==> src/rtl/sc_lanes_pkg.sv <==
// Shared types and constants for the multi-lane background shift controller.
package sc_lanes_pkg;

  typedef enum logic [2:0] {
    ST_RESET = 3'd0,
    ST_START = 3'd1,
    ST_RUN   = 3'd2,
    ST_SHIFT = 3'd3,
    ST_PAUSE = 3'd4
  } state_e;

  localparam logic [1:0] SHIFT_HOLD  = 2'b11;
  localparam logic [1:0] SHIFT_LEFT  = 2'b10;
  localparam logic [1:0] SHIFT_RIGHT = 2'b01;

  localparam int unsigned MIN_PERIOD = 2;

endpackage

==> src/rtl/sc_statemachine_lanes_if.sv <==
// Button-side and lane-datapath-side signals of the lane controller.
interface sc_statemachine_lanes_if #(
  parameter int N_LANES = 4,
  parameter int LEVEL_W = 2
);
  logic                   SC_STATEMACHINELANES_startButton_InLow;
  logic                   SC_STATEMACHINELANES_pause_InLow;
  logic [LEVEL_W-1:0]     SC_STATEMACHINELANES_level_In;
  logic                   SC_STATEMACHINELANES_clear_OutLow;
  logic [2*N_LANES-1:0]   SC_STATEMACHINELANES_shiftselection_Out;
  logic [N_LANES-1:0]     SC_STATEMACHINELANES_tick_Out;
  logic [2:0]             SC_STATEMACHINELANES_state_Out;

  // master: board/score side; slave: the controller itself
  modport master (
    output SC_STATEMACHINELANES_startButton_InLow,
    output SC_STATEMACHINELANES_pause_InLow,
    output SC_STATEMACHINELANES_level_In,
    input  SC_STATEMACHINELANES_clear_OutLow,
    input  SC_STATEMACHINELANES_shiftselection_Out,
    input  SC_STATEMACHINELANES_tick_Out,
    input  SC_STATEMACHINELANES_state_Out
  );

  modport slave (
    input  SC_STATEMACHINELANES_startButton_InLow,
    input  SC_STATEMACHINELANES_pause_InLow,
    input  SC_STATEMACHINELANES_level_In,
    output SC_STATEMACHINELANES_clear_OutLow,
    output SC_STATEMACHINELANES_shiftselection_Out,
    output SC_STATEMACHINELANES_tick_Out,
    output SC_STATEMACHINELANES_state_Out
  );
endinterface

==> src/rtl/sc_lane_period_counter.sv <==
// Per-lane down counter: reloads to P-1, freezes when idle, pulses on expiry.
module sc_lane_period_counter
  import sc_lanes_pkg::*;
#(
  parameter int CNT_W       = 24,
  parameter int BASE_PERIOD = 5000000,
  parameter int LEVEL_W     = 2,
  parameter bit ODD_LANE    = 1'b0
) (
  input  logic               clk_i,
  input  logic               rst_ni,
  input  logic               hold_i,
  input  logic               run_i,
  input  logic [LEVEL_W-1:0] level_i,
  output logic               expire_o
);

  localparam logic [CNT_W-1:0] BASE = CNT_W'(BASE_PERIOD);

  // Odd lanes run at twice the speed; short periods are clamped so a lane never fires every cycle.
  function automatic logic [CNT_W-1:0] lane_period(input logic [LEVEL_W-1:0] lvl);
    logic [CNT_W-1:0] p;
    p = (BASE >> lvl) >> ODD_LANE;
    if (p < CNT_W'(MIN_PERIOD)) p = CNT_W'(MIN_PERIOD);
    return p;
  endfunction

  logic [CNT_W-1:0] reload;
  logic [CNT_W-1:0] cnt_q, cnt_d;

  assign reload   = lane_period(level_i) - CNT_W'(1);
  assign expire_o = run_i && (cnt_q == '0);

  always_comb begin
    cnt_d = cnt_q;
    if (hold_i || expire_o) cnt_d = reload;
    else if (run_i)         cnt_d = cnt_q - CNT_W'(1);
  end

  always_ff @(posedge clk_i) begin
    if (!rst_ni) cnt_q <= reload;
    else         cnt_q <= cnt_d;
  end

endmodule

==> src/rtl/sc_statemachine_lanes.sv <==
// Multi-lane background shift controller: start/run/shift/pause FSM with per-lane period counters.
module sc_statemachine_lanes
  import sc_lanes_pkg::*;
#(
  parameter int                 N_LANES     = 4,
  parameter int                 CNT_W       = 24,
  parameter int                 BASE_PERIOD = 5000000,
  parameter logic [N_LANES-1:0] DIR_MASK    = 4'b0101,
  parameter int                 LEVEL_W     = 2
) (
  input logic                    SC_STATEMACHINELANES_CLOCK_50,
  input logic                    SC_STATEMACHINELANES_RESET_InLow,
  sc_statemachine_lanes_if.slave bus
);

  logic clk, rst_n;
  assign clk   = SC_STATEMACHINELANES_CLOCK_50;
  assign rst_n = SC_STATEMACHINELANES_RESET_InLow;

  state_e             state_q, state_d;
  logic [N_LANES-1:0] pending_q, pending_d;
  logic [N_LANES-1:0] expire;
  logic               run_en, hold_en;

  assign run_en  = (state_q == ST_RUN)   || (state_q == ST_SHIFT);
  assign hold_en = (state_q == ST_RESET) || (state_q == ST_START);

  for (genvar i = 0; i < N_LANES; i++) begin : g_lane
    sc_lane_period_counter #(
      .CNT_W       (CNT_W),
      .BASE_PERIOD (BASE_PERIOD),
      .LEVEL_W     (LEVEL_W),
      .ODD_LANE    ((i % 2) == 1)
    ) u_cnt (
      .clk_i    (clk),
      .rst_ni   (rst_n),
      .hold_i   (hold_en),
      .run_i    (run_en),
      .level_i  (bus.SC_STATEMACHINELANES_level_In),
      .expire_o (expire[i])
    );
  end

  // Pending shifts beat a pause request; pause is looked at again in the following RUN cycle.
  always_comb begin
    state_d = state_q;
    case (state_q)
      ST_RESET: state_d = ST_START;
      ST_START: if (!bus.SC_STATEMACHINELANES_startButton_InLow) state_d = ST_RUN;
      ST_RUN: begin
        if (pending_q != '0)                             state_d = ST_SHIFT;
        else if (!bus.SC_STATEMACHINELANES_pause_InLow)  state_d = ST_PAUSE;
      end
      ST_SHIFT: state_d = ST_RUN;
      ST_PAUSE: if (bus.SC_STATEMACHINELANES_pause_InLow) state_d = ST_RUN;
      default:  state_d = ST_RESET;
    endcase
  end

  // A fresh expiry in the SHIFT cycle survives the clear of the bits being consumed.
  always_comb begin
    pending_d = pending_q;
    if (state_q == ST_SHIFT) pending_d = '0;
    pending_d = pending_d | expire;
  end

  always_ff @(posedge clk) begin
    if (!rst_n) begin
      state_q   <= ST_RESET;
      pending_q <= '0;
    end else begin
      state_q   <= state_d;
      pending_q <= pending_d;
    end
  end

  logic [2*N_LANES-1:0] shsel;
  logic [N_LANES-1:0]   tick;

  always_comb begin
    shsel = {N_LANES{SHIFT_HOLD}};
    tick  = '0;
    if (state_q == ST_SHIFT) begin
      for (int i = 0; i < N_LANES; i++) begin
        if (pending_q[i]) begin
          shsel[2*i +: 2] = DIR_MASK[i] ? SHIFT_RIGHT : SHIFT_LEFT;
          tick[i]         = 1'b1;
        end
      end
    end
  end

  assign bus.SC_STATEMACHINELANES_clear_OutLow       = (state_q != ST_RESET);
  assign bus.SC_STATEMACHINELANES_shiftselection_Out = shsel;
  assign bus.SC_STATEMACHINELANES_tick_Out           = tick;
  assign bus.SC_STATEMACHINELANES_state_Out          = state_q;

endmodule

==> src/flat_wrapper.sv <==
// flat-port wrapper written by rule: the top's interface ports become plain ports
module sc_statemachine_lanes_flat import sc_lanes_pkg::*;
#(
  parameter int                 N_LANES     = 4,
  parameter int                 CNT_W       = 24,
  parameter int                 BASE_PERIOD = 5000000,
  parameter logic [N_LANES-1:0] DIR_MASK    = 4'b0101,
  parameter int                 LEVEL_W     = 2
)
  (SC_STATEMACHINELANES_CLOCK_50, SC_STATEMACHINELANES_RESET_InLow, bus_SC_STATEMACHINELANES_startButton_InLow, bus_SC_STATEMACHINELANES_pause_InLow, bus_SC_STATEMACHINELANES_level_In, bus_SC_STATEMACHINELANES_clear_OutLow, bus_SC_STATEMACHINELANES_shiftselection_Out, bus_SC_STATEMACHINELANES_tick_Out, bus_SC_STATEMACHINELANES_state_Out);
  sc_statemachine_lanes_if #(.N_LANES(N_LANES), .LEVEL_W(LEVEL_W)) bus_i ();
  input logic SC_STATEMACHINELANES_CLOCK_50;
  input logic SC_STATEMACHINELANES_RESET_InLow;
  input wire logic [$bits(bus_i.SC_STATEMACHINELANES_startButton_InLow)-1:0] bus_SC_STATEMACHINELANES_startButton_InLow;
  input wire logic [$bits(bus_i.SC_STATEMACHINELANES_pause_InLow)-1:0] bus_SC_STATEMACHINELANES_pause_InLow;
  input wire logic [$bits(bus_i.SC_STATEMACHINELANES_level_In)-1:0] bus_SC_STATEMACHINELANES_level_In;
  output wire logic [$bits(bus_i.SC_STATEMACHINELANES_clear_OutLow)-1:0] bus_SC_STATEMACHINELANES_clear_OutLow;
  output wire logic [$bits(bus_i.SC_STATEMACHINELANES_shiftselection_Out)-1:0] bus_SC_STATEMACHINELANES_shiftselection_Out;
  output wire logic [$bits(bus_i.SC_STATEMACHINELANES_tick_Out)-1:0] bus_SC_STATEMACHINELANES_tick_Out;
  output wire logic [$bits(bus_i.SC_STATEMACHINELANES_state_Out)-1:0] bus_SC_STATEMACHINELANES_state_Out;
  assign bus_i.SC_STATEMACHINELANES_startButton_InLow = bus_SC_STATEMACHINELANES_startButton_InLow;
  assign bus_i.SC_STATEMACHINELANES_pause_InLow = bus_SC_STATEMACHINELANES_pause_InLow;
  assign bus_i.SC_STATEMACHINELANES_level_In = bus_SC_STATEMACHINELANES_level_In;
  assign bus_SC_STATEMACHINELANES_clear_OutLow = bus_i.SC_STATEMACHINELANES_clear_OutLow;
  assign bus_SC_STATEMACHINELANES_shiftselection_Out = bus_i.SC_STATEMACHINELANES_shiftselection_Out;
  assign bus_SC_STATEMACHINELANES_tick_Out = bus_i.SC_STATEMACHINELANES_tick_Out;
  assign bus_SC_STATEMACHINELANES_state_Out = bus_i.SC_STATEMACHINELANES_state_Out;
  sc_statemachine_lanes #(.N_LANES(N_LANES), .CNT_W(CNT_W), .BASE_PERIOD(BASE_PERIOD), .DIR_MASK(DIR_MASK), .LEVEL_W(LEVEL_W)) u_core (.SC_STATEMACHINELANES_CLOCK_50(SC_STATEMACHINELANES_CLOCK_50), .SC_STATEMACHINELANES_RESET_InLow(SC_STATEMACHINELANES_RESET_InLow), .bus(bus_i));
endmodule
==> config.mk <==
export PLATFORM = asap7
export DESIGN_NAME = sc_statemachine_lanes_flat
export DESIGN_NICKNAME = d
export VERILOG_FILES = /design/src/rtl/sc_lanes_pkg.sv /design/src/rtl/sc_statemachine_lanes_if.sv /design/src/rtl/sc_lane_period_counter.sv /design/src/rtl/sc_statemachine_lanes.sv /design/src/flat_wrapper.sv
export SDC_FILE = /design/constraint.sdc
export NUM_CORES = 1
export LEC_CHECK = 0
export BUFFER_PORTS_ARGS = -buffer_cell BUFx2_ASAP7_75t_R
export CORE_ASPECT_RATIO = 1.5
export CORE_MARGIN = 1
export CORE_UTILIZATION = 44
export CORNER = BC
export CTS_CLUSTER_SIZE = 14
export DETAILED_ROUTE_END_ITERATION = 10
export RECOVER_POWER = 25
export SETUP_SLACK_MARGIN = 40.0
export SLEW_MARGIN = 10
export SYNTH_ARGS = -nofsm -noshare
export SYNTH_HDL_FRONTEND = slang
export SYNTH_SLANG_ARGS = --single-unit
==> constraint.sdc <==
# times in ps, capacitances in fF
create_clock -name SC_STATEMACHINELANES_CLOCK_50 -period 205 [get_ports SC_STATEMACHINELANES_CLOCK_50]
set_input_delay 10.25 -clock SC_STATEMACHINELANES_CLOCK_50 [delete_from_list [all_inputs] [get_ports SC_STATEMACHINELANES_CLOCK_50]]
set_output_delay 10.25 -clock SC_STATEMACHINELANES_CLOCK_50 [all_outputs]
set_load 2 [all_outputs]
; ---- Yosys cells after proc, flatten, opt, wreduce, memory -nomap -nowiden
; Index checks and enable logic that the tools add are counted.
[word_totals]
reg_bits = 103
output_inout_bits = 16
input_bits = 6
[classes]
n_eq_ne = 11
order_cmp = 2
shift = 1
reduce_logical = 18
n_addsub = 6
n_bitwise = 1
mux = 30
[ops]
columns = op, count
row1 = $mux W24, 13
row2 = $sub A24 B1 Y24 const B, 5
row3 = $logic_not A24 Y1, 4
row4 = $lt A24 B2 Y1 const B, 1
row5 = $shr A23 B2 Y24 const A, 1
row6 = $sub A23 B1 Y24 const B, 1
row7 = $lt A23 B2 Y1 const B, 1
row8 = $mux W23, 1
row9 = $pmux W3 S5, 1
row10 = $mux W3, 4
row11 = $ne A3 B1 Y1 const B, 4
row12 = $mux W4, 2
row13 = $mux W8, 1
row14 = $eq A3 B2 Y1 const B, 2
row15 = $logic_or A1 B1 Y1, 6
row16 = $mux W1, 6
row17 = $logic_and A1 B1 Y1, 4
row18 = $mux W2, 2
row19 = $ne A2 B2 Y1 const B, 2
row20 = $or A4 B4 Y4, 1
row21 = $reduce_bool A4 Y1, 1
row22 = $eq A3 B1 Y1 const B, 1
row23 = $eq A3 B3 Y1 const B, 1
row24 = $logic_not A3 Y1, 1
row25 = 3 further kinds, 3

; ---- Longest topological paths before layout
; Gate-level depths: netlist of run 1.
[logic_depth]
ltp_word = 6
ltp_mapped = 8
depth_no_buf = 6

; ---- Cells and area by module
; Synthesis of run 1 repeated with hierarchy kept, for this count alone.
[unflattened]
cells_unflattened = 576
area_unflattened_um2 = 83.441
[modules_own_cells]
columns = mod, area_per_inst_um2, n_inst, cells_per_inst, seq_area_each_um2
row1 = sc_lane_period_counter at u_core.g_lane[1].u_cnt ..., 19.304, 2, 133, 6.998
row2 = sc_lane_period_counter at u_core.g_lane[0].u_cnt ..., 19.012, 2, 127, 6.998
row3 = sc_statemachine_lanes, 6.809, 1, 56, 2.041

; ---- Worst setup path before layout of run 1
; Ideal clock, no wire load.
[synth_path]
path_kind = register -> register
from = reg u_core.g_lane[2].u_cnt.cnt_q[0]
to = reg u_core.g_lane[2].u_cnt.cnt_q[23]
setup_time_ps = 14.9
required_time_ps = 190.1
t_arrival_ps = 216.7
path_stages_with_launch = 8
synth_period_minus_slack_ps = 231.6
slack_ps = -26.6
cell_sequence = DFFHQNx1 > AND4x1 > BUFx6f > AND5x2 > AND5x2 > AND4x1 > XNOR2x2 > AND2x4
[synth_between]
elab_chain_len = 5
word_cells_on_any_way = 8
cone_classes = add/sub: 1 / eq/ne: 1 / mux: 3 / reduce/logical: 3
[synth_lines]
columns = item, line_no
row1 = from (decl), sc_lane_period_counter.sv:29  ; logic [CNT_W-1:0] cnt_q, cnt_d;
row2 = from (signal assigned), sc_lane_period_counter.sv:41  ; if (!rst_ni) cnt_q <= reload;
row3 = from (signal assigned), sc_lane_period_counter.sv:42  ; else cnt_q <= cnt_d;
row4 = "parallel branches: the longest is 5 deep, another holds $sub A24 B1 Y24", n/a
; Parallel ways; which one is timed is not known. The select of a mux whose other input is x is not followed.
; A chain may end at the register's enable or synchronous reset.

; ---- Worst setup path after layout of run 1
[layout_path]
from = reg u_core.g_lane[1].u_cnt.cnt_q[9]
to = reg u_core.g_lane[1].u_cnt.cnt_q[3]
[layout_between]
elab_chain_len = 5
word_cells_on_any_way = 6
cone_classes = eq/ne: 1 / mux: 2 / reduce/logical: 3
[layout_lines]
columns = item, line_no
row1 = from (decl), sc_lane_period_counter.sv:29
row2 = from (signal assigned), sc_lane_period_counter.sv:41
row3 = from (signal assigned), sc_lane_period_counter.sv:42
row4 = $logic_not A24 Y1 *, sc_lane_period_counter.sv:32  ; assign expire_o = run_i && (cnt_q == '0);
row5 = $logic_and A1 B1 Y1 *, sc_lane_period_counter.sv:32
row6 = $logic_or A1 B1 Y1 *, sc_lane_period_counter.sv:36  ; if (hold_i || expire_o) cnt_d = reload;
row7 = $mux W24, sc_lane_period_counter.sv:36
row8 = $mux W24, sc_lane_period_counter.sv:41
; Every way passes the cells marked *; elsewhere a longest branch is shown, timed or not.

==> results of run 1 <==
==> worst paths after layout <==
path	startpoint	endpoint	slack, ps	cells after the start
min	bus_SC_STATEMACHINELANES_level_In[0]	u_core.g_lane[0].u_cnt.cnt_q[9]	5	4
max	u_core.g_lane[1].u_cnt.cnt_q[9]	u_core.g_lane[1].u_cnt.cnt_q[3]	-3	7
max reg2reg	u_core.g_lane[1].u_cnt.cnt_q[9]	u_core.g_lane[1].u_cnt.cnt_q[3]	-3	7
min reg2reg	u_core.g_lane[3].u_cnt.cnt_q[20]	u_core.g_lane[3].u_cnt.cnt_q[20]	48	2
==> cell type report <==
cell class	instances	area share
Tap cell	132	0.0297
Multi-Input combinational cell	536	0.490
Sequential cell	103	0.232
Clock buffer	14	0.0187
Tie cell	4	0.00135
Timing Repair Buffer	267	0.208
Inverter	56	0.0192
Clock inverter	2	0.00112
==> power groups by stage <==
stage | combinational (W) | sequential [W] | clock, W
after floorplan | 0.00105 | 0.00133 | 0
after global placement | 0.00154 | 0.00125 | 0
after detailed placement | 0.00156 | 0.00125 | 0
after CTS | 0.00176 | 0.00122 | 0.000605
after global routing | 0.00189 | 0.00123 | 0.000623
final | 0.00183 | 0.00122 | 0.000603
==> worst reg2reg max path, delay by kind of cell (launching register included) <==
family,cells,stage delay [ps]
buffers and inverters,1,18
AOI/OAI and AO/OA,3,50
and+or+nand+nor,3,81
DFF,1,45
==> per-layer routing <==
metal	global-route usage	wire (um)	part of all wire	up-vias
M7	0	0	0	-
M6	0	0	0	0
M5	0.0197	31	0.012	0
M4	0.0155	177	0.069	31
M3	0.262	1480	0.58	434
M2	0.224	870	0.34	4646
M1	-	-	-	3217
==> synth_stat cells (3+ instances only) <==
master    number
AND2x2        32
AND2x4         4
AND3x1        60
AND3x4         3
AND4x1        48
AND5x1        18
AND5x2         6
AO21x1        57
AO221x1       16
AO32x1        10
AOI21x1       18
AOI221x1       3
AOI22x1       14
BUFx2         35
BUFx3          9
BUFx6f         8
DFFHQNx1     103
INVx1         55
NAND2x1       41
NOR2x1        33
OA211x2       10
OA21x2        49
OAI21x1       25
OAI22x1       18
OR3x1         22
OR4x1          3
XNOR2x2       11
XOR2x2         4
==> metrics by stage <==
stage	area [um^2]	worst slack, ps	std cells	hold slack (ps)
final	130	-2.53	1114	4.70
after CTS	127	1.27	1094	1.66
after global routing	130	-5.68	1114	4.32
after detailed placement	114	-12.4	1014	37.6
after floorplan	98.3	-17.0	749	26.1
after global placement	114	-10.0	1014	37.2
==> flip-flops by register name (all words and copies together), names as in the netlist <==
signal	count
u_core.bus.SC_STATEMACHINELANES_state_Out	3
u_core.g_lane.u_cnt.cnt_q	96
u_core.pending_q	4
==> timing repair <==
action	4_1_cts	5_1_grt
endpoints found under the hold margin	13	0
gates resized for setup	76	40
endpoints found under the setup margin	108	111
hold buffers	7	0
gates cloned	8	4
setup buffers	49	16
pin swaps	73	38
==> placed cells by master, fill, tap and decap left out, drive strengths merged, types with 2 or more instances in the layout <==
master  count
DFFHQN    103
OR5         2
OA21       49
NAND2      44
OR4         3
OA211      10
AOI221      3
OAI22      18
NAND3       4
OR3        22
OA22        2
AO22        3
AO33        2
INV        58
TIEHI       4
XOR2        4
OAI21      25
XNOR2      11
AOI22      14
NOR2       36
AO32       10
AND5       24
AO221      16
AOI21      18
AO21       57
BUF       281
AO222       2
OR2         2
AND4       49
AND2       38
AND3       64
==> kinds of logic after synthesis <==
family          after synthesis
compound gates              232
buf+inv                     110
xor+xnor                     15
other cells                   1
flops                       103
simple gates                285
==> results.py, run 1 <==
metrics = {
    "clock_tree": {
        "clockBufferDepth": 2,
        "clk_pin_slew_ps": 25,
        "cts_made_buffers": 9,
        "clock_sinks": 103,
        "root_buffer": "BUFx4",
        "htree_num_levels": 3,
        "insertion_delay_ps": 53,
        "cts_tree": "done",
    },
    "drt": {
        "avgViaCountPerCell": 7.48,
        "firstDrtPassIters": 4,
        "ant_nets": 0,
        "dr_total_vias": 8328,
        "routed_wl_um": 2560,
        "wl_per_cell_um": 2.29,
        "drc": 0,
        "first_iter_violations": 158,
    },
    "logic_synthesis": {
        "synth_area_leaders": "DFFHQNx1 31%, AND3x1 5.5%, OA21x2 5.2%",
        "yosysWarnings": 1,
        "synthXorXnorAreaFrac": 0.0252,
        "syn_inst": 746,
        "synth_top_area_frac": 0.314,
        "synth.distinct_cells": 49,
        "ys.flop_type": "DFFHQNx1",
        "async_flop_share": 0,
        "netlist.top_cell.by_area": "DFFHQNx1",
        "yosysSeqAreaShare": 0.314,
        "synth_seq_cells": 103,
        "syn_area_per_cell_um2": 0.128,
        "syn_area_um2": 95.6,
        "synth_compound_area_frac": 0.281,
        "synthAdderAreaFrac": 0,
        "synth_comb_area_leader": "simple AND/OR/NAND/NOR gates",
        "synth-simple-area-share": 0.304,
    },
    "global_routing": {
        "grt_pass1_wl_um": 3940,
        "grt_pass1_vias": 7886,
        "grt_max_degree": 54,
        "grtUsageTotal": 0.110,
        "overflow": 0,
    },
    "power_and_ir_drop": {
        "p_leak_nw": 96.0,
        "switchingPower_w": 0.00129,
        "ir_drop_v": 0.00696,
        "internal-power_w": 0.00236,
        "power_density_nw_per_um2": 28200,
        "p_seq_frac": 0.334,
        "pwr-share-comb": 0.501,
        "switching_share": 0.354,
        "power_w": 0.00365,
        "clkPwrFrac": 0.165,
    },
    "die": {
        "start_util": 0.448,
        "die_area_um2": 282,
        "die_h_um": 20.1,
        "coreArea_um2": 214,
        "rows": 66,
        "die_w_um": 14.0,
        "io_pins": 22,
    },
    "critical_path": {
        "cp_top_family": "simple AND/OR/NAND/NOR gates",
        "worstPathCellList": "AND4x2 -> AND4x2 -> NAND3x2 -> BUFx6f -> AO21x2 -> OA21x2 -> OAI22x1",
        "required_ps": 244,
        "crit_fanout": 6,
        "path_class": "flip-flop to flip-flop",
        "end_kind": "flip-flop",
        "startpoint_type": "flip-flop",
        "crit_top_cell": "AND4x2",
        "slowest_stage": "DFFHQNx2",
        "max_stage_delay_ps": 45,
        "cp.arrival_ps": 247,
        "critPathBufInv": 1,
    },
    "finish": {
        "final_util": 0.607,
        "regArea_um2": 30.1,
        "syn_to_final_growth_pct": 35.6,
        "diodes": 0,
        "n_fill_cell": 1086,
        "multi_input_area_um2": 63.5,
        "drive_gt1_frac": 0.496,
        "final_nets": 983,
    },
    "sta": {
        "fin_ws_ps": -2.53,
        "setup_tns_ps": -5.67,
        "skew_ps": 4.60,
        "slew_violations": 0,
        "post-route-period-util": 1.01,
        "rsz0062_at_grt": "true",
        "fin_crit_ps": 208,
        "tightestPinTransition_ps": 77.1,
        "slew_headroom": 0.759,
        "max_freq_mhz": 4820,
        "finalHoldViolCount": 0,
        "setup_viol": 7,
    },
    "place": {
        "portBuffers": 17,
        "dp_hpwl_um": 1740,
        "place.gp.congestion": 0.553,
    },
    "flow_run": {
        "maxCapViolations": 0,
    },
    "hold_path": {
        "hold_class": "primary input to flip-flop",
    },
    "status": {
        "status": "finished with violations",
        "violations": "setup timing",
    },
}
Note: power is estimated with default switching activity, not from simulation.
==> run 2: changes to the inputs <==
--- a/config.mk
+++ b/config.mk
@@ -8,10 +8,11 @@
 export BUFFER_PORTS_ARGS = -buffer_cell BUFx2_ASAP7_75t_R
 export CORE_ASPECT_RATIO = 1.5
 export CORE_MARGIN = 1
-export CORE_UTILIZATION = 44
+export CORE_UTILIZATION = 65
 export CORNER = BC
 export CTS_CLUSTER_SIZE = 14
 export DETAILED_ROUTE_END_ITERATION = 10
+export PLACE_DENSITY = 0.85
 export RECOVER_POWER = 25
 export SETUP_SLACK_MARGIN = 40.0
 export SLEW_MARGIN = 10
==> constraint.sdc (replaced) <==
# times in ps, capacitances in fF
create_clock -name SC_STATEMACHINELANES_CLOCK_50 -period 240 [get_ports SC_STATEMACHINELANES_CLOCK_50]
set_input_delay 12 -clock SC_STATEMACHINELANES_CLOCK_50 [delete_from_list [all_inputs] [get_ports SC_STATEMACHINELANES_CLOCK_50]]
set_output_delay 12 -clock SC_STATEMACHINELANES_CLOCK_50 [all_outputs]
set_load 2 [all_outputs]
==> results.py, run 2 (same netlist as run 1, synthesis figures left out) <==
metrics = {
    "sta": {
        "finalHoldViolCount": 0,
        "fin_crit_ps": 220,
        "slew_headroom": 0.678,
        "skew_ps": 5.49,
        "setup_tns_ps": 0,
        "slew_violations": 0,
        "post-route-period-util": 0.918,
        "tightestPinTransition_ps": 103,
        "setup_viol": 0,
        "max_freq_mhz": 4540,
        "rsz0062_at_grt": "true",
    },
    "drt": {
        "dr_wl_m3_um": 1360,
        "routed_wl_um": 2410,
        "wl_m2_um": 721,
        "drc": 0,
        "wl_per_cell_um": 2.43,
        "avgViaCountPerCell": 8.31,
        "maxUsedRoutingLayer": "M5",
        "dr_wl_m4_um": 265,
        "first_iter_violations": 185,
        "dr_total_vias": 8262,
        "ant_nets": 0,
        "firstDrtPassIters": 4,
    },
    "finish": {
        "final_util": 0.807,
        "syn_to_final_growth_pct": 20.9,
        "drive_gt1_frac": 0.418,
        "layout_common_cells": "127 x BUFx3, 94 x DFFHQNx1, 56 x INVx1, 54 x AO21x1, 50 x AND3x1",
        "largest_reg_flops": 96,
        "layout.cells.non_filler": 994,
        "regMostFlops": "u_core.g_lane.u_cnt.cnt_q",
        "layout_commonest_cell": "BUFx3",
        "final_nets": 887,
        "diodes": 0,
    },
    "critical_path": {
        "path_class": "flip-flop to flip-flop",
        "reg2regPathDepth": 7,
        "rrSetupSlack_ps": 20,
        "max_stage_delay_ps": 42,
        "cp.arrival_ps": 271,
        "end_kind": "flip-flop",
        "reg2reg_to": "u_core.g_lane[0].u_cnt.cnt_q[15]",
        "required_ps": 290,
        "crit_fanout": 8,
        "startpoint_type": "flip-flop",
        "r2r_start": "u_core.g_lane[0].u_cnt.cnt_q[11]",
        "slowest_stage": "DFFHQNx1",
        "worstPathCellList": "AND5x1 -> AND4x1 -> NAND3x2 -> NAND2x1 -> BUFx6f -> NOR3x1 -> OR3x1",
    },
    "clock_tree": {
        "htree_num_levels": 3,
        "insertion_delay_ps": 51,
        "cts_tree": "done",
        "clock_sinks": 103,
        "root_buffer": "BUFx4",
        "clk_pin_slew_ps": 25,
        "clockBufferDepth": 2,
        "cts_made_buffers": 9,
    },
    "hold_path": {
        "min_from": "bus_SC_STATEMACHINELANES_pause_InLow",
        "min_path_cells": 3,
        "min_to": "u_core.bus.SC_STATEMACHINELANES_state_Out[1]",
        "hold_class": "primary input to flip-flop",
    },
    "global_routing": {
        "grt_pass1_vias": 7582,
        "grt_max_degree": 66,
        "overflow": 0,
        "grt_pass1_wl_um": 3650,
        "grtUsageTotal": 0.141,
    },
    "power_and_ir_drop": {
        "p_leak_nw": 77.3,
        "ir_drop_v": 0.00797,
        "power_density_nw_per_um2": 24700,
    },
    "flow_run": {
        "maxCapViolations": 0,
    },
    "die": {
        "die_w_um": 11.9,
        "io_pins": 22,
        "die_area_um2": 201,
        "die_h_um": 16.9,
        "rows": 54,
        "coreArea_um2": 143,
        "start_util": 0.667,
    },
    "place": {
        "portBuffers": 17,
        "place.gp.congestion": 0.593,
        "dp_hpwl_um": 1470,
        "post-place-cells": 878,
    },
    "status": {
        "status": "finished, final reports clean",
    },
}
-- run 2: cell types whose count changed in the layout (fill, tap and decap cells not counted), sizes merged --
cell	change
AND4	+1
NAND3	+1
AND2	-2
NOR2	+2
INV	+3
NAND2	+2
BUF	-103
-- run 2: repair_timing --
item,in CTS,in global routing
resized for setup,34,24
endpoints found under the setup margin,94,81
endpoints found under the hold margin,9,0
hold buffers,5,0
setup buffers,55,31
pin swaps,30,43
cloned,8,1
-- run 2: power by group --
part	internal [W]	leakage [nW]	switching [W]	total, W
Sequential	0.000917	16.0	0.000149	0.00107
Combinational	0.000657	59.5	0.000676	0.00133
Clock	0.000214	1.89	0.000243	0.000457
-- run 2: worst max-delay path, delay by kind of cell (launching register included) --
family	cells	cell delay, ps
buffers and inverters	1	22
and+or+nand+nor	6	151
DFF	1	42
-- run 2: routing by layer --
metal  vias up  global-route usage
M1        3032                   -
M2        4452               0.291
M3         713               0.322
M4          65              0.0270
M5           0              0.0344
M6           0                   0
M7           -                   0
-- run 2: how the worst max path moves through the flow --
stage                                  endpoint                             start
3_3_place_gp   u_core.g_lane[2].u_cnt.cnt_q[13]   u_core.g_lane[2].u_cnt.cnt_q[1]
4_1_cts        u_core.g_lane[3].u_cnt.cnt_q[11]   u_core.g_lane[3].u_cnt.cnt_q[0]
6_report       u_core.g_lane[0].u_cnt.cnt_q[15]  u_core.g_lane[0].u_cnt.cnt_q[11]
2_1_floorplan  u_core.g_lane[3].u_cnt.cnt_q[16]   u_core.g_lane[3].u_cnt.cnt_q[8]
3_5_place_dp   u_core.g_lane[2].u_cnt.cnt_q[13]   u_core.g_lane[2].u_cnt.cnt_q[1]
5_1_grt        u_core.g_lane[0].u_cnt.cnt_q[18]  u_core.g_lane[0].u_cnt.cnt_q[11]
-- run 2: layout make-up --
cell class / instances / area (um^2)
multi-input combinational: 540 / 62.2
sequential: 103 / 30.2
timing repair buffer: 167 / 15.3
tap: 108 / 3.15
clock buffer: 11 / 1.79
clock inverter: 5 / 0.408
fill: 573 / 27.6
tie: 4 / 0.175
inverter: 56 / 2.45
-- run 2: per-stage QoR --
| stage | setup slack [ps] | cell area, um^2 | hold slack, ps | total power (W) |
|---|---|---|---|---|
| floorplan | 18.0 | 98.2 | 27.9 | 0.00203 |
| global placement | 1.88 | 103 | 31.2 | 0.00217 |
| detailed placement | -2.79 | 103 | 31.5 | 0.00219 |
| CTS | 34.3 | 113 | 4.75 | 0.00276 |
| global route | 15.9 | 116 | 4.45 | 0.00291 |
| finish | 19.6 | 116 | 6.64 | 0.00286 |
==> run 3: changes to the inputs <==
--- a/config.mk
+++ b/config.mk
@@ -6,7 +6,7 @@
 export NUM_CORES = 1
 export LEC_CHECK = 0
 export BUFFER_PORTS_ARGS = -buffer_cell BUFx2_ASAP7_75t_R
-export CORE_ASPECT_RATIO = 1.5
+export CORE_ASPECT_RATIO = 0.5
 export CORE_MARGIN = 1
 export CORE_UTILIZATION = 65
 export CORNER = BC
==> results.py, run 3 (same netlist as run 1, synthesis figures left out) <==
metrics = {
    "clock_tree": {
        "clockBufferDepth": 2,
        "clk_pin_slew_ps": 26,
        "cts_tree": "done",
        "root_buffer": "BUFx4",
        "cts_made_buffers": 9,
        "htree_num_levels": 3,
        "clock_sinks": 103,
        "insertion_delay_ps": 51,
    },
    "finish": {
        "regMostFlops": "u_core.g_lane.u_cnt.cnt_q",
        "layout_common_cells": "144 x BUFx3, 96 x DFFHQNx1, 54 x INVx1, 54 x AO21x1, 50 x AND3x1",
        "final_nets": 906,
        "layout_commonest_cell": "BUFx3",
        "final_util": 0.815,
        "largest_reg_flops": 96,
        "diodes": 0,
        "n_fill_cell": 511,
        "drive_gt1_frac": 0.431,
        "syn_to_final_growth_pct": 22.2,
    },
    "hold_path": {
        "hold_class": "primary input to flip-flop",
        "min_from": "SC_STATEMACHINELANES_RESET_InLow",
        "min_path_cells": 3,
    },
    "critical_path": {
        "path_class": "flip-flop to flip-flop",
        "end_kind": "flip-flop",
        "startpoint": "u_core.bus.SC_STATEMACHINELANES_state_Out[2]",
        "r2r_start": "u_core.bus.SC_STATEMACHINELANES_state_Out[2]",
        "required_ps": 281,
        "cp.arrival_ps": 261,
        "crit_fanout": 13,
        "startpoint_type": "flip-flop",
        "reg2regPathDepth": 6,
    },
    "status": {
        "status": "finished, final reports clean",
    },
    "sta": {
        "post-route-period-util": 0.918,
        "fin_ws_ps": 19.6,
        "tightestPinTransition_ps": 81.2,
        "finalHoldViolCount": 0,
        "fin_crit_ps": 220,
        "skew_ps": 4.99,
        "setup_viol": 0,
        "slew_headroom": 0.746,
        "whs_ps": 0.712,
        "slew_violations": 0,
        "rsz0062_at_grt": "true",
        "max_freq_mhz": 4540,
        "setup_tns_ps": 0,
    },
    "place": {
        "dp_hpwl_um": 1460,
        "place_ws_ps": 2.23,
        "portBuffers": 17,
        "place.gp.congestion": 0.624,
    },
    "die": {
        "coreArea_um2": 143,
        "io_pins": 22,
        "die_area_um2": 203,
        "die_h_um": 10.6,
        "die_w_um": 19.2,
        "start_util": 0.667,
        "rows": 31,
    },
    "global_routing": {
        "grtUsageTotal": 0.143,
        "grt_max_degree": 66,
        "grt_pass1_wl_um": 3730,
        "grt_pass1_vias": 7418,
        "overflow": 0,
    },
    "drt": {
        "routed_wl_um": 2620,
        "wl_per_cell_um": 2.71,
        "dr_total_vias": 8745,
        "first_iter_violations": 290,
        "firstDrtPassIters": 4,
        "avgViaCountPerCell": 9.04,
        "drc": 0,
        "ant_nets": 0,
    },
    "power_and_ir_drop": {
        "power_density_nw_per_um2": 24600,
        "p_leak_nw": 80.7,
        "ir_drop_v": 0.00696,
    },
    "flow_run": {
        "maxCapViolations": 0,
    },
}
==> run 3: changes by cell type in the layout (fill, tap and decap cells not counted), moves of 3 or more <==
cell,delta
AND2x2,-4
AND2x4,+5
AND3x4,+3
BUFx2,+3
BUFx3,+17
BUFx6f,+4
==> run 3: layout make-up <==
| type | count | area [um^2] | area share |
|---|---|---|---|
| multi-input combinational | 538 | 62.7 | 0.537 |
| tie | 4 | 0.175 | 0.00150 |
| timing repair buffer | 188 | 17.7 | 0.151 |
| tap | 62 | 1.81 | 0.0155 |
| inverter | 56 | 2.49 | 0.0213 |
| clock buffer | 14 | 1.65 | 0.0141 |
| clock inverter | 2 | 0.146 | 0.00125 |
| sequential | 103 | 30.1 | 0.258 |
==> run 3: worst max-delay path, stage by stage, from the launching register on <==
cell and delay (ps):
DFFHQNx2 49, BUFx2 26, AO21x1 27, AO31x2 22
OR2x2 34, AO33x2 39, AOI21x1 9
==> run 3: report_power, final <==
group	internal (W)	switching [W]	leakage, nW	total (W)
registers	0.000916	0.000154	15.9	0.00107
clock network	0.000171	0.000224	1.41	0.000395
logic	0.000703	0.000706	63.4	0.00141
total	0.00179	0.00108	80.7	0.00287
==> run 3: worst paths after layout <==
kind	slack (ps)	to
worst max-delay path	20	u_core.g_lane[3].u_cnt.cnt_q[8]
worst min-delay path	0.7	u_core.pending_q[2]
worst max register to register	20	u_core.g_lane[3].u_cnt.cnt_q[8]
worst min register to register	42	u_core.g_lane[2].u_cnt.cnt_q[22]
==> run 3: per-stage QoR <==
stage	total power, W	cells	cell area [um^2]
2_1_floorplan	0.00203	749	98.2
3_3_place_gp	0.00218	837	102
3_5_place_dp	0.00220	837	102
4_1_cts	0.00276	935	113
5_1_grt	0.00292	967	117
6_report	0.00287	967	117
==> run 3: repair_timing <==
action / 4_1_cts / 5_1_grt
endpoints found under the setup margin: 93 / 82
setup buffers: 71 / 29
endpoints found under the hold margin: 8 / 0
pin swaps: 22 / 41
gates cloned: 6 / 3
hold buffers: 5 / 0
resized for setup: 43 / 28
==> run 3: metal layers <==
metal / share of wire / up-vias / track usage / wire, um
M5: 0.021 / 8 / 0.0151 / 55
M2: 0.31 / 4661 / 0.329 / 823
M1: - / 3068 / - / -
M7: 0 / - / 0.00116 / 0
M6: 0.00038 / 0 / 0.000314 / 1
M4: 0.17 / 82 / 0.0490 / 444
M3: 0.49 / 926 / 0.295 / 1300
